**src/rtl/div16.sv**
```systemverilog
// Multi-cycle restoring divider for the execute stage: one shift-subtract step per cycle,
// sign handled by dividing magnitudes and correcting as the result enters END.
module div16 #(
  parameter int DATA_W = 16,
  parameter int CNT_W  = 5
) (
  input  logic                  clk,
  input  logic                  rst,
  input  logic                  signed_div_i,
  input  logic [DATA_W-1:0]     opdata1_i,
  input  logic [DATA_W-1:0]     opdata2_i,
  input  logic                  start_i,
  input  logic                  annul_i,
  output logic [2*DATA_W-1:0]   result_o,
  output logic                  ready_o
);

  typedef enum logic [1:0] {S_IDLE, S_DIVZERO, S_RUN, S_END} state_e;

  state_e              state_q, state_d;
  logic [CNT_W-1:0]    cnt_q, cnt_d;
  logic [DATA_W-1:0]   rem_q, rem_d;
  logic [DATA_W-1:0]   quot_q, quot_d;
  logic [DATA_W-1:0]   dvsr_q, dvsr_d;
  logic                qneg_q, qneg_d;
  logic                rneg_q, rneg_d;
  logic [2*DATA_W-1:0] result_q, result_d;
  logic                ready_q, ready_d;

  logic [DATA_W:0]     trial, diff;
  logic [DATA_W-1:0]   step_rem, step_quot, mag1, mag2;
  logic                op1_neg, op2_neg, last;

  // Dividend bits shift out of the quotient register into the partial remainder.
  assign trial     = {rem_q, quot_q[DATA_W-1]};
  assign diff      = trial - {1'b0, dvsr_q};
  assign step_rem  = diff[DATA_W] ? trial[DATA_W-1:0] : diff[DATA_W-1:0];
  assign step_quot = {quot_q[DATA_W-2:0], ~diff[DATA_W]};
  assign op1_neg   = signed_div_i & opdata1_i[DATA_W-1];
  assign op2_neg   = signed_div_i & opdata2_i[DATA_W-1];
  assign mag1      = op1_neg ? (~opdata1_i) + DATA_W'(1) : opdata1_i;
  assign mag2      = op2_neg ? (~opdata2_i) + DATA_W'(1) : opdata2_i;
  assign last      = (cnt_q == CNT_W'(DATA_W-1));

  always_comb begin
    state_d  = state_q;
    cnt_d    = cnt_q;
    rem_d    = rem_q;
    quot_d   = quot_q;
    dvsr_d   = dvsr_q;
    qneg_d   = qneg_q;
    rneg_d   = rneg_q;
    result_d = '0;
    ready_d  = 1'b0;
    case (state_q)
      S_IDLE: begin
        if (start_i && !annul_i) begin
          dvsr_d  = mag2;
          quot_d  = mag1;
          rem_d   = '0;
          qneg_d  = op1_neg ^ op2_neg;
          rneg_d  = op1_neg;
          cnt_d   = '0;
          state_d = (opdata2_i == '0) ? S_DIVZERO : S_RUN;
        end
      end
      S_DIVZERO: begin
        rem_d   = '0;
        quot_d  = '0;
        state_d = S_END;
      end
      S_RUN: begin
        if (annul_i || !start_i) begin
          state_d = S_IDLE;
          cnt_d   = '0;
        end else if (last) begin
          quot_d  = qneg_q ? (~step_quot) + DATA_W'(1) : step_quot;
          rem_d   = rneg_q ? (~step_rem) + DATA_W'(1) : step_rem;
          cnt_d   = '0;
          state_d = S_END;
        end else begin
          quot_d = step_quot;
          rem_d  = step_rem;
          cnt_d  = cnt_q + CNT_W'(1);
        end
      end
      S_END: begin
        if (annul_i || !start_i) begin
          state_d = S_IDLE;
        end else begin
          ready_d  = 1'b1;
          result_d = {rem_q, quot_q};
        end
      end
      default: state_d = S_IDLE;
    endcase
  end

  always_ff @(posedge clk or posedge rst) begin
    if (rst) begin
      state_q  <= S_IDLE;
      cnt_q    <= '0;
      rem_q    <= '0;
      quot_q   <= '0;
      dvsr_q   <= '0;
      qneg_q   <= 1'b0;
      rneg_q   <= 1'b0;
      result_q <= '0;
      ready_q  <= 1'b0;
    end else begin
      state_q  <= state_d;
      cnt_q    <= cnt_d;
      rem_q    <= rem_d;
      quot_q   <= quot_d;
      dvsr_q   <= dvsr_d;
      qneg_q   <= qneg_d;
      rneg_q   <= rneg_d;
      result_q <= result_d;
      ready_q  <= ready_d;
    end
  end

  assign result_o = result_q;
  assign ready_o  = ready_q;

endmodule

```
**config.mk**
```make
export PLATFORM = ihp-sg13g2
export DESIGN_NAME = div16
export DESIGN_NICKNAME = d
export VERILOG_FILES = /design/src/rtl/div16.sv
export SDC_FILE = /design/constraint.sdc
export NUM_CORES = 1
export LEC_CHECK = 0
export BUFFER_PORTS_ARGS = -buffer_cell sg13g2_buf_2
export CAP_MARGIN = 0
export CORE_MARGIN = 25
export CORE_UTILIZATION = 40
export CTS_BUF_LIST = sg13g2_buf_4 sg13g2_buf_8 sg13g2_buf_16
export DETAILED_ROUTE_END_ITERATION = 10
export GPL_ROUTABILITY_DRIVEN = 1
export PLACE_DENSITY = 0.7
export SLEW_MARGIN = 25
export SYNTH_ARGS = -nofsm -noshare
export SYNTH_HDL_FRONTEND = slang
export SYNTH_SLANG_ARGS = --single-unit
```
**constraint.sdc**
```tcl
create_clock -name clk -period 2.62 [get_ports clk]
set_clock_uncertainty 0.2 [all_clocks]
set_input_delay 0.655 -clock clk [delete_from_list [all_inputs] [get_ports clk]]
set_output_delay 0.655 -clock clk [all_outputs]
set_load 0.1 [all_outputs]
```
=== Yosys cells after proc, flatten, opt, wreduce, memory -nomap -nowiden ===
Index checks and enable logic that the tools add are counted.

* Add/sub/neg operators: 6
* Eq/ne operators: 8
* Muxes and demuxes: 27
* Bitwise operators: 8
* Reduce and logical (&&, ||, !) cells: 12

{| class="wikitable"
|+ Operator list
! cell !! number
|-
| $mux W16 || 11
|-
| $pmux W16 S3 || 2
|-
| $add A16 B1 Y16 const B || 4
|-
| $mux W32 || 2
|-
| $not A16 Y16 || 4
|-
| $sub A17 B16 Y17 || 1
|-
| $logic_not A16 Y1 || 1
|-
| $mux W5 || 3
|-
| $mux W2 || 5
|-
| $pmux W5 S2 || 1
|-
| $pmux W2 S4 || 1
|-
| $ne A2 B2 Y1 const B || 3
|-
| $reduce_and A3 Y1 || 2
|-
| $add A5 B1 Y5 const B || 1
|-
| $eq A5 B4 Y1 const B || 1
|-
| $eq A2 B2 Y1 const B || 2
|-
| $reduce_and A2 Y1 || 2
|-
| $ne A3 B3 Y1 const B || 1
|-
| $reduce_bool A3 Y1 || 1
|-
| $and A1 B1 Y1 || 2
|-
| $eq A2 B1 Y1 const B || 1
|-
| $logic_not A1 Y1 || 2
|-
| $logic_not A2 Y1 || 1
|-
| $mux W1 || 2
|-
| 5 further kinds || 5
|}

* Bits in registers: 90
* Input port bits: 37
* Output and inout port bits: 33

=== Logic depth before layout (Yosys ltp) ===
Gate-level depths: netlist of run 1.

* Depth after elaboration: 8
* Gate-level depth with buffers: 17
* Gate-level depth less buffers: 11

=== Worst setup path after synthesis of run 1 ===
No wires, ideal clock.

* Path kind: input port to flip-flop
* From: input port opdata1_i[1]
* To: register quot_q[14]
* Library setup time: 0.136 ns
* Arrival: 2.062 ns
* Data required time: 2.284 ns
* Path slack: 0.222 ns
* Stages on the path: 11
* Cells stage by stage: nor4_1 nand3_1 or4_1 nor3_1 nand2b_1 nor2_1 a21oi_1 xor2_1 a221oi_1 and2_1 a221oi_1

* Word-level cells in the longest chain between the ends: 5

{| class="wikitable"
|+ RTL lines
! item !! RTL line !! RTL
|-
| from (decl) || 10 || <nowiki>input logic [DATA_W-1:0] opdata1_i,</nowiki>
|-
| $not A16 Y16 || 41 || <nowiki>assign mag1 = op1_neg ? (~opdata1_i) + DATA_W'(1) : opdata1_i;</nowiki>
|-
| $add A16 B1 Y16 || 41 ||
|-
| $mux W16 || 41 ||
|-
| $mux W16 || 57 || <nowiki>if (start_i && !annul_i) begin</nowiki>
|-
| $pmux W16 S3 || 55 || <nowiki>case (state_q)</nowiki>
|-
| to (signal assigned) || 114 || <nowiki>quot_q <= quot_d;</nowiki>
|-
| to (decl) || 23 || <nowiki>logic [DATA_W-1:0] quot_q, quot_d;</nowiki>
|}

Every way passes these cells. The select of a mux whose other input is x is not followed.
A chain may end at the register's enable or synchronous reset.

=== Final worst setup path of run 1 ===
* From: register dvsr_q[11]
* To: register rem_q[15]

* Word-level cells in the longest chain between the ends: 8

{| class="wikitable"
|+ RTL lines
! item !! RTL line !! RTL
|-
| from (decl) || 24 || <nowiki>logic [DATA_W-1:0] dvsr_q, dvsr_d;</nowiki>
|-
| from (signal assigned) || 115 || <nowiki>dvsr_q <= dvsr_d;</nowiki>
|-
| $sub A17 B16 Y17 * || 36 || <nowiki>assign diff = trial - {1'b0, dvsr_q};</nowiki>
|-
| $mux W16 * || 37 || <nowiki>assign step_rem = diff[DATA_W] ? trial[DATA_W-1:0] : diff[DATA_W-1:0];</nowiki>
|-
| $not A16 Y16 || 78 || <nowiki>rem_d = rneg_q ? (~step_rem) + DATA_W'(1) : step_rem;</nowiki>
|-
| $add A16 B1 Y16 || 78 ||
|-
| $mux W16 || 78 ||
|-
| $mux W16 * || 76 || <nowiki>end else if (last) begin</nowiki>
|-
| $mux W16 * || 73 || <nowiki>if (annul_i || !start_i) begin</nowiki>
|-
| $pmux W16 S3 * || 55 ||
|-
| to (signal assigned) || 113 || <nowiki>rem_q <= rem_d;</nowiki>
|-
| to (decl) || 22 || <nowiki>logic [DATA_W-1:0] rem_q, rem_d;</nowiki>
|}

Mark *: on every way between the ends. The rest lies on a longest branch, timed or not. The select of a mux whose other input is x is not followed.

==> impl_metrics.tcl, run 1 <==
set metrics [dict create \
    result_of_the_run "complete, but fails checks" \
    failed_checks "fanout limit" \
    grt_overflow_total 0 \
    combPwrFrac 0.117 \
    ys_top_cells_by_area "dfrbpq_1, xnor2_1, o21ai_1" \
    worst_path_max_delay_cell "a221oi_1" \
    critPathLaunchType "register" \
    floorplan.rows 44 \
    design_power_total_uw 3830 \
    post-route-util 0.457 \
    final_cell_count_no_fill 904 \
    synth_area_sq_mm 0.0114 \
    die_area_sq_mm 0.0480 \
    chipHeight_um 219 \
    route.detailed.drc 0 \
    dp_hpwl_mm 18.6 \
    layout_common_cells "buf_1, dfrbpq_1, buf_2" \
    synth_cell_types 37 \
    timing.final.setup_violations 0 \
    placer_s_final_routability_congestion_estimate 0.508 \
    min_delay_path_depth 1 \
    fin_hold_ws_ps 92.1 \
    die-width_um 219 \
    mostFrequentLayoutCell "buf_1" \
    hold_end "cnt_q[4]" \
    hold_path.class "register to register" \
    core-area_sq_mm 0.0280 \
    grt_pass1_vias 5375 \
    wl_per_cell_um 25.5 \
    cell_depth_of_the_worst_flop_to_flop_path 15 \
    cts_root_buffer "buf_8" \
    cts_tree "built" \
    max-cap-violations 0 \
    avg_inst_size_synth_sq_um 14.7 \
    placed_cells_incl_taps 868 \
    antenna_cells_inserted 0 \
    setup.worst_path.end_class "register" \
    effective_utilization_at_floorplan 0.408 \
    total_leakage_power_uw 1.02 \
    drtIter0Drc 231 \
    min_from "cnt_q[4]" \
    cts_inserted_buffers 17 \
    cell_internal_pwr_uw 3080 \
    sequentialPowerShare 0.534 \
    postSynth.topFlopCell "dfrbpq_1" \
    drt.antenna.violating_nets 0 \
    detail_route.wirelength_mm 23.0 \
    clock_path_buffers 2 \
    grt_antenna_before_repair 0 \
    report.final.hold_viol_count 0 \
    postSynthCellCount 779 \
    area_growth_pct 12.0 \
    rsz_0062_raised_after_global_routing "true" \
    fin_max_slew_vios 0 \
    well_tap_count 0 \
    synthesized_nets 816 \
    worst_path_most_repeated_cell "buf_1" \
    grt_start_max_net_pins 17 \
    final_min_period_over_clock_period 0.953 \
    fanout_violations 1 \
    yosys_top_cell_area_share 0.385 \
    holdBufCountCts 0 \
    power.switching_uw 750 \
    rr_startpoint "dvsr_q[11]" \
    slew-limit-headroom 0.819 \
    irDropWorstVdd_mv 6.98 \
    boundaryPins 70 \
    total_power_divided_by_cell_area_mw_per_mm2 299 \
    netlist.top_cell.by_area "dfrbpq_1" \
    synth-seq-cells 90 \
    drive_above_1_share 0.132 \
    worstPathRequired_ps 2590 \
    insertion_delay_ps 300 \
    timing.critical_path.slowest_cell_delay_ps 280 \
    critical-path-top-delay-family "simple AND/OR/NAND/NOR gates" \
    clock_power_share 0.350 \
    cts.reportedPaths.clkPinSlew_ps 30 \
    setup.worst_path.class "register to register" \
    period_minus_slack_ps 2500 \
    p_sw_frac 0.196 \
    cts_htree_levels 4 \
    final_net_count 937 \
    grt_use_total 0.0629 \
    critical_path_peak_fanout 7 \
    firstDrtPassIters 4 \
    yosys_warnings 1 \
    routed_via_density 6.30 \
    global_route_wire_length_before_repair_mm 35.1 \
    worstPathBufferInverterCount 4 \
    cell_chain_critical_path "nor2b_2 -> o21ai_1 -> a221oi_1 -> buf_1 -> nand2_1 -> a221oi_1 -> buf_1 -> nor2b_2 -> buf_4 -> nand3_1 -> and4_1 -> nand4_1 -> buf_1 -> o21ai_1 -> nand3_1" \
    arr_time_crit_path_ps 2470 \
    rrSetupSlack_ps 120 \
    placement.io_buffers 69 \
    critical_r2r_capture "rem_q[15]" \
    clock.fmax_mhz 401 \
    vias 5692 \
    clkSinkCount 90 \
    synth-seq-area-share 0.385 \
    worst_pin_slew_ps 454 \
]
layer usage:
layer   vias up  wire length (um)  global-route usage
Metal1     2988                 -                   -
Metal4        6               714                   0
Metal5        -                35                   0
Metal3      154             10500               0.104
Metal2     2544             11800               0.152
cell usage after synthesis, types with 4 or more instances:
cell       n
and4_1     6
nor2_1    72
a21oi_1   47
buf_8     13
a21o_1     7
buf_1     34
inv_1     32
nand2_1   54
a221oi_1  20
and2_1    45
a22oi_1   21
nand3_1   28
xnor2_1   49
nand2b_1  24
nor4_1    10
o21ai_1   72
nor2b_1   18
nand3b_1   8
xor2_1    26
buf_4     14
and3_1     9
dfrbpq_1  90
or3_1      4
nor3_1    22
buf_2      6
nand4_1   15
nor4_2     4
or2_1     11
worst max path at each step:
stage / start / endpoint / cells past startpoint
final: dvsr_q[11] / rem_q[15] / 15
after global routing: dvsr_q[14] / rem_q[8] / 15
after CTS: rem_q[13] / rem_q[12] / 13
after detailed placement: opdata1_i[1] / quot_q[14] / 12
after global placement: opdata1_i[1] / quot_q[14] / 12
after floorplan: rst / cnt_q[0] / 1
sequential cells by signal, summed over array words and instances, names as in the netlist:
signal,count
result_o,32
dvsr_q,16
quot_q,16
rem_q,16
cnt_q,5
state_q,2
qneg_q,1
ready_o,1
rneg_q,1
worst reg2reg max path, delay by kind of cell, from the launching register on:
family | cells | stage delay, ps
AND/OR/NAND/NOR | 7 | 750
buffers and inverters | 4 | 510
AO/OA/AOI/OAI | 4 | 710
flip-flops | 1 | 210
cells by family (layout without fill, tap and decap cells):
| group | Yosys count | count (layout) | share of synthesized area |
|---|---|---|---|
| buffers and inverters | 100 | 225 | 0.0901 |
| AOI/OAI and AO/OA | 169 | 169 | 0.150 |
| muxes | 3 | 3 | 0.00476 |
| DFF | 90 | 90 | 0.385 |
| xor gates and xnor gates | 75 | 75 | 0.0952 |
| and+or+nand+nor | 342 | 342 | 0.275 |
what timing repair did:
item / CTS / global route
setup endpoints to repair: 0 / 13
resized for setup: 0 / 13
setup buffers: 0 / 13
final cells by class:
cell class              instances  area, sq um
repair buffers                170         1390
inverters                      32          174
fillers                      1706        15200
multi-input cells             589         6050
clock inverters                 6         32.7
flip-flops and latches         90         4410
clock buffers                  17          749
metrics by stage:
| stage | instance area (sq um) | worst slack (ps) | TNS, ps |
|---|---|---|---|
| after CTS | 12600 | 111 | 0 |
| after detailed placement | 11900 | 71.5 | 0 |
| final | 12800 | 123 | 0 |
| after floorplan | 11400 | 2.32 | 0 |
| after global routing | 12800 | -52.2 | -309 |
| after global placement | 11900 | 130 | 0 |
power groups by stage:
stage	registers, uW	logic, uW	clock network (uW)
2_1_floorplan	2020	388	0
3_3_place_gp	2060	421	0
3_5_place_dp	2060	427	0
4_1_cts	2050	430	1370
5_1_grt	2060	493	1420
6_report	2050	446	1340
Note: power is estimated with default switching activity, not from simulation.
==> run 2: changes to the inputs <==
CTS_BUF_LIST = sg13g2_buf_4 sg13g2_buf_8   (was sg13g2_buf_4 sg13g2_buf_8 sg13g2_buf_16)
==> run 2 against run 1 <==
Sequential cell count is the same; die area is the same; via count grew 0.37%; the run still ends with fanout limit unresolved; setup slack lost 24 ps; critical path type unchanged; critical endpoint is now quot_q[14]; first-iteration DRC count grew 32%; utilization shrank 0.94 points; clock power shrank 38%; clock-buffer cell count is the same; sequential share of layout area grew 0.72 points; design area shrank 2.1%.
==> impl_metrics.tcl, run 2 (synthesis gave the netlist of run 1 again) <==
set metrics [dict create \
    cts_htree_levels 4 \
    global_route_wire_length_before_repair_mm 35.1 \
    critical_r2r_capture "quot_q[14]" \
    critical-path-top-delay-family "simple AND/OR/NAND/NOR gates" \
    worst_pin_slew_ps 460 \
    total_routed_wire_length_on_the_metal2_layer_mm 11.9 \
    cell_depth_of_the_worst_flop_to_flop_path 14 \
    min_from "cnt_q[4]" \
    cts_root_buffer "buf_8" \
    irDropWorstVdd_mv 4.43 \
    setup_slack_ps 99.7 \
    drt.antenna.violating_nets 0 \
    cts_inserted_buffers 17 \
    placement.io_buffers 69 \
    rsz_0062_raised_after_global_routing "true" \
    period_minus_slack_ps 2520 \
    floorplan.rows 44 \
    dp_hpwl_mm 18.6 \
    cell_chain_critical_path "nor2b_2 -> o21ai_1 -> a221oi_1 -> buf_2 -> nand2_1 -> a221oi_1 -> nand2b_1 -> buf_1 -> buf_4 -> nand4_1 -> nor4_2 -> nand3b_1 -> and2_1 -> a221oi_1" \
    grt_start_max_net_pins 17 \
    timing.final.setup_violations 0 \
    fin_hold_ws_ps 92.0 \
    total_leakage_power_uw 1.02 \
    setup.worst_path.class "register to register" \
    placer_s_final_routability_congestion_estimate 0.508 \
    worstPathBufferInverterCount 3 \
    layout_common_cells "buf_1, dfrbpq_1, buf_2" \
    fin_max_slew_vios 0 \
    well_tap_count 0 \
    cts.reportedPaths.clkPinSlew_ps 30 \
    rrSetupSlack_ps 100 \
    routed_via_density 6.29 \
    wl_metal3_mm 10.5 \
    combPwrFrac 0.136 \
    slew-limit-headroom 0.816 \
    grt_pass1_vias 5385 \
    detail_route.wirelength_mm 23.1 \
    failed_checks "fanout limit" \
    worstPathRequired_ps 2520 \
    rr_startpoint "dvsr_q[11]" \
    insertion_delay_ps 240 \
    hold_path.class "register to register" \
    vias 5713 \
    critical_path_peak_fanout 6 \
    final_net_count 941 \
    arr_time_crit_path_ps 2420 \
    flip_flop_count_of_the_largest_register_all_copies_and_words_added 32 \
    top_layer_used "Metal5" \
    hold_end "cnt_q[4]" \
    die-width_um 219 \
    fanout_violations 1 \
    drive_above_1_share 0.139 \
    grt_use_total 0.0629 \
    route.detailed.drc 0 \
    boundaryPins 70 \
    cts_tree "built" \
    clock_path_buffers 2 \
    wl_per_cell_um 25.5 \
    worst_path_max_delay_cell "a221oi_1" \
    power.switching_uw 686 \
    grt_overflow_total 0 \
    p_sw_frac 0.206 \
    clock_power_share 0.250 \
    critical_path_cell_count 14 \
    grt_antenna_before_repair 0 \
    setup.worst_path.end_class "register" \
    effective_utilization_at_floorplan 0.408 \
    cell_internal_pwr_uw 2640 \
    post-route-util 0.448 \
    routed-wl-metal4_um 697 \
    chipHeight_um 219 \
    area_growth_pct 9.67 \
    result_of_the_run "complete, but fails checks" \
    antenna_cells_inserted 0 \
    final_min_period_over_clock_period 0.962 \
    core-area_sq_mm 0.0280 \
    timing.critical_path.slowest_cell_delay_ps 290 \
    firstDrtPassIters 5 \
    max-cap-violations 0 \
    sequentialPowerShare 0.614 \
    total_power_divided_by_cell_area_mw_per_mm2 265 \
    die_area_sq_mm 0.0480 \
    preCtsSetupSlack_ps 71.5 \
    drtIter0Drc 305 \
    clkSinkCount 90 \
    critPathLaunchType "register" \
    mostFrequentLayoutCell "buf_1" \
    min_delay_path_depth 1 \
    worst_path_most_repeated_cell "a221oi_1" \
    clock.fmax_mhz 397 \
    report.final.hold_viol_count 0 \
]
[run 2: worst max-delay path by stage]
stage                 start         end  slack [ps]
2_1_floorplan           rst    cnt_q[0]           2
3_3_place_gp   opdata1_i[1]  quot_q[14]         130
3_5_place_dp   opdata1_i[1]  quot_q[14]          70
4_1_cts          dvsr_q[11]   rem_q[12]         100
5_1_grt          dvsr_q[14]  quot_q[14]         -80
6_report         dvsr_q[11]  quot_q[14]         100
[run 2: what timing repair did]
action	CTS	global route
setup buffers	0	17
endpoints found under the setup margin	0	13
resized for setup	0	22
hold buffers	0	0
[run 2: metal layers]
metal | up-vias | track usage
Metal1 | 2995 | -
Metal2 | 2567 | 0.151
Metal3 | 147 | 0.105
Metal4 | 4 | 0.000641
Metal5 | - | 0
[run 2: power by group through the flow]
stage	registers (uW)	clock network (uW)	logic, uW
after global routing	2060	899	499
final	2040	833	452
after detailed placement	2060	0	427
after global placement	2060	0	421
after floorplan	2020	0	388
after CTS	2040	845	430
[run 2: area by class of cell]
class                           count  area (sq um)
Fill cell                        1742         15500
Multi-Input combinational cell    589          6060
Sequential cell                    90          4410
Timing Repair Buffer              174          1470
Clock buffer                       17           401
Inverter                           32           174
Clock inverter                      6          32.7
[run 2: through the flow]
stage / instance area, sq um / power (uW) / setup TNS [ps] / cells
finish: 12500 / 3330 / 0 / 908
global route: 12500 / 3450 / -496 / 908
CTS: 12300 / 3320 / 0 / 891
detailed placement: 11900 / 2490 / 0 / 868
global placement: 11900 / 2480 / 0 / 868
floorplan: 11400 / 2410 / 0 / 779
==> run 3: changes to the inputs <==
CORE_UTILIZATION = 45   (was 40)
PLACE_DENSITY = 0.77   (was 0.7)
==> run 3 against run 2 <==
Highest routed layer unchanged; routed wire length shrank 1.3%; maximum frequency grew 0.49%; global-route usage up 0.43 points; critical path type unchanged; sequential cell count unchanged; clock power about the same; setup slack gained 12 ps; the flow still finishes with violations (fanout limit); critical path depth did not move; hold slack worse by 0.77 ps; sequential share of layout area grew 0.11 points.
==> impl_metrics.tcl, run 3 (synthesis gave the netlist of run 1 again) <==
set metrics [dict create \
    min_from "cnt_q[4]" \
    die-width_um 209 \
    route.detailed.drc 0 \
    power.switching_uw 688 \
    combPwrFrac 0.134 \
    worst_pin_slew_ps 380 \
    global_route_wire_length_before_repair_mm 35.7 \
    slew-limit-headroom 0.849 \
    period_minus_slack_ps 2510 \
    cell_internal_pwr_uw 2640 \
    chipHeight_um 209 \
    setup.worst_path.end_class "register" \
    clkSinkCount 90 \
    cell_chain_critical_path "xnor2_1 -> and4_1 -> buf_1 -> nand2_1 -> nor3_1 -> a221oi_1 -> buf_2 -> nor4_2 -> xnor2_1 -> and3_2 -> nand4_1 -> buf_1 -> o21ai_1 -> nand3_1" \
    result_of_the_run "complete, but fails checks" \
    layout_common_cells "buf_1, dfrbpq_1, buf_2" \
    total_routed_wire_length_on_the_metal2_layer_mm 11.4 \
    rr_startpoint "rem_q[13]" \
    insertion_delay_ps 230 \
    vias 5776 \
    total_leakage_power_uw 0.802 \
    critical_path_peak_fanout 5 \
    die_area_sq_mm 0.0439 \
    fin_max_slew_vios 0 \
    wl_metal3_mm 10.8 \
    grt_antenna_before_repair 0 \
    drt.antenna.violating_nets 0 \
    timing.critical_path.slowest_cell_delay_ps 240 \
    setup.worst_path.class "register to register" \
    placed_cells_incl_taps 873 \
    grt_pass1_vias 5656 \
    report.final.hold_viol_count 0 \
    grt_start_max_net_pins 17 \
    drive_above_1_share 0.129 \
    p_sw_frac 0.207 \
    detail_route.wirelength_mm 22.8 \
    floorplan.rows 41 \
    setup_slack_ps 112 \
    preCtsSetupSlack_ps 58.5 \
    sequentialPowerShare 0.615 \
    worstPathBufferInverterCount 3 \
    dp_hpwl_mm 18.2 \
    max-cap-violations 0 \
    cts_htree_levels 4 \
    fin_hold_ws_ps 91.2 \
    arr_time_crit_path_ps 2410 \
    failed_checks "fanout limit" \
    mostFrequentLayoutCell "buf_1" \
    firstDrtPassIters 5 \
    boundaryPins 70 \
    timing.final.setup_violations 0 \
    clock_power_share 0.251 \
    grt_overflow_total 0 \
    irDropWorstVdd_mv 5.85 \
    final_min_period_over_clock_period 0.957 \
    drtIter0Drc 358 \
    fanout_violations 1 \
    well_tap_count 0 \
    post-route-util 0.508 \
    cts_inserted_buffers 17 \
    placement.io_buffers 69 \
    critPathLaunchType "register" \
    critical-path-top-delay-family "simple AND/OR/NAND/NOR gates" \
    routed_via_density 6.33 \
    area_growth_pct 9.28 \
    count_of_fill_cells_added_during_filler_insertion 1502 \
    antenna_cells_inserted 0 \
    cts.reportedPaths.clkPinSlew_ps 30 \
    routed-wl-metal4_um 660 \
    effective_utilization_at_floorplan 0.465 \
    grt_use_total 0.0672 \
    worst_path_max_delay_cell "dfrbpq_1" \
    cts_root_buffer "buf_8" \
    total_power_divided_by_cell_area_mw_per_mm2 266 \
    cts_tree "built" \
    wl_per_cell_um 25.0 \
    cp-startpoint "rem_q[13]" \
    core-area_sq_mm 0.0246 \
    worstPathRequired_ps 2520 \
    final_net_count 946 \
    placer_s_final_routability_congestion_estimate 0.504 \
    final_cell_count_no_fill 913 \
    clock.fmax_mhz 399 \
    hold_path.class "register to register" \
    clock_path_buffers 2 \
    flip_flop_count_of_the_largest_register_all_copies_and_words_added 32 \
]
run 3: final timing paths:
kind,to,slack (ps),cells past startpoint
max,rem_q[15],110,14
min,cnt_q[4],90,1
max reg2reg,rem_q[15],110,14
min reg2reg,cnt_q[4],90,1
max in group asynchronous,result_o[1],1060,5
min in group asynchronous,result_o[19],710,3
run 3: cell type report:
class                   instances  area, sq um  area share
clock buffers                  17          401      0.0321
repair buffers                179         1450       0.116
inverters                      32          174      0.0139
multi-input cells             589         6040       0.483
flip-flops and latches         90         4410       0.353
clock inverters                 6         32.7     0.00261
run 3: through the flow:
step / power (uW) / area (sq um) / setup TNS [ps]
6_report: 3330 / 12500 / 0
5_1_grt: 3450 / 12500 / -377
4_1_cts: 3330 / 12300 / 0
3_5_place_dp: 2490 / 11900 / 0
3_3_place_gp: 2480 / 11900 / 0
2_1_floorplan: 2410 / 11400 / 0
run 3: power groups by stage:
stage | combinational [uW] | sequential, uW | clock [uW]
3_5_place_dp | 429 | 2060 | 0
3_3_place_gp | 424 | 2060 | 0
5_1_grt | 493 | 2050 | 907
4_1_cts | 432 | 2040 | 854
6_report | 447 | 2040 | 835
2_1_floorplan | 388 | 2020 | 0
run 3: what timing repair did:
item,in CTS,in global routing
hold buffers,0,0
setup endpoints to repair,0,20
setup buffers,0,18
gates resized for setup,0,13
run 3: routing by layer:
layer,share of wire,GRT usage
Metal4,0.029,0.000882
Metal5,0.00066,0
Metal2,0.50,0.158
Metal3,0.47,0.114
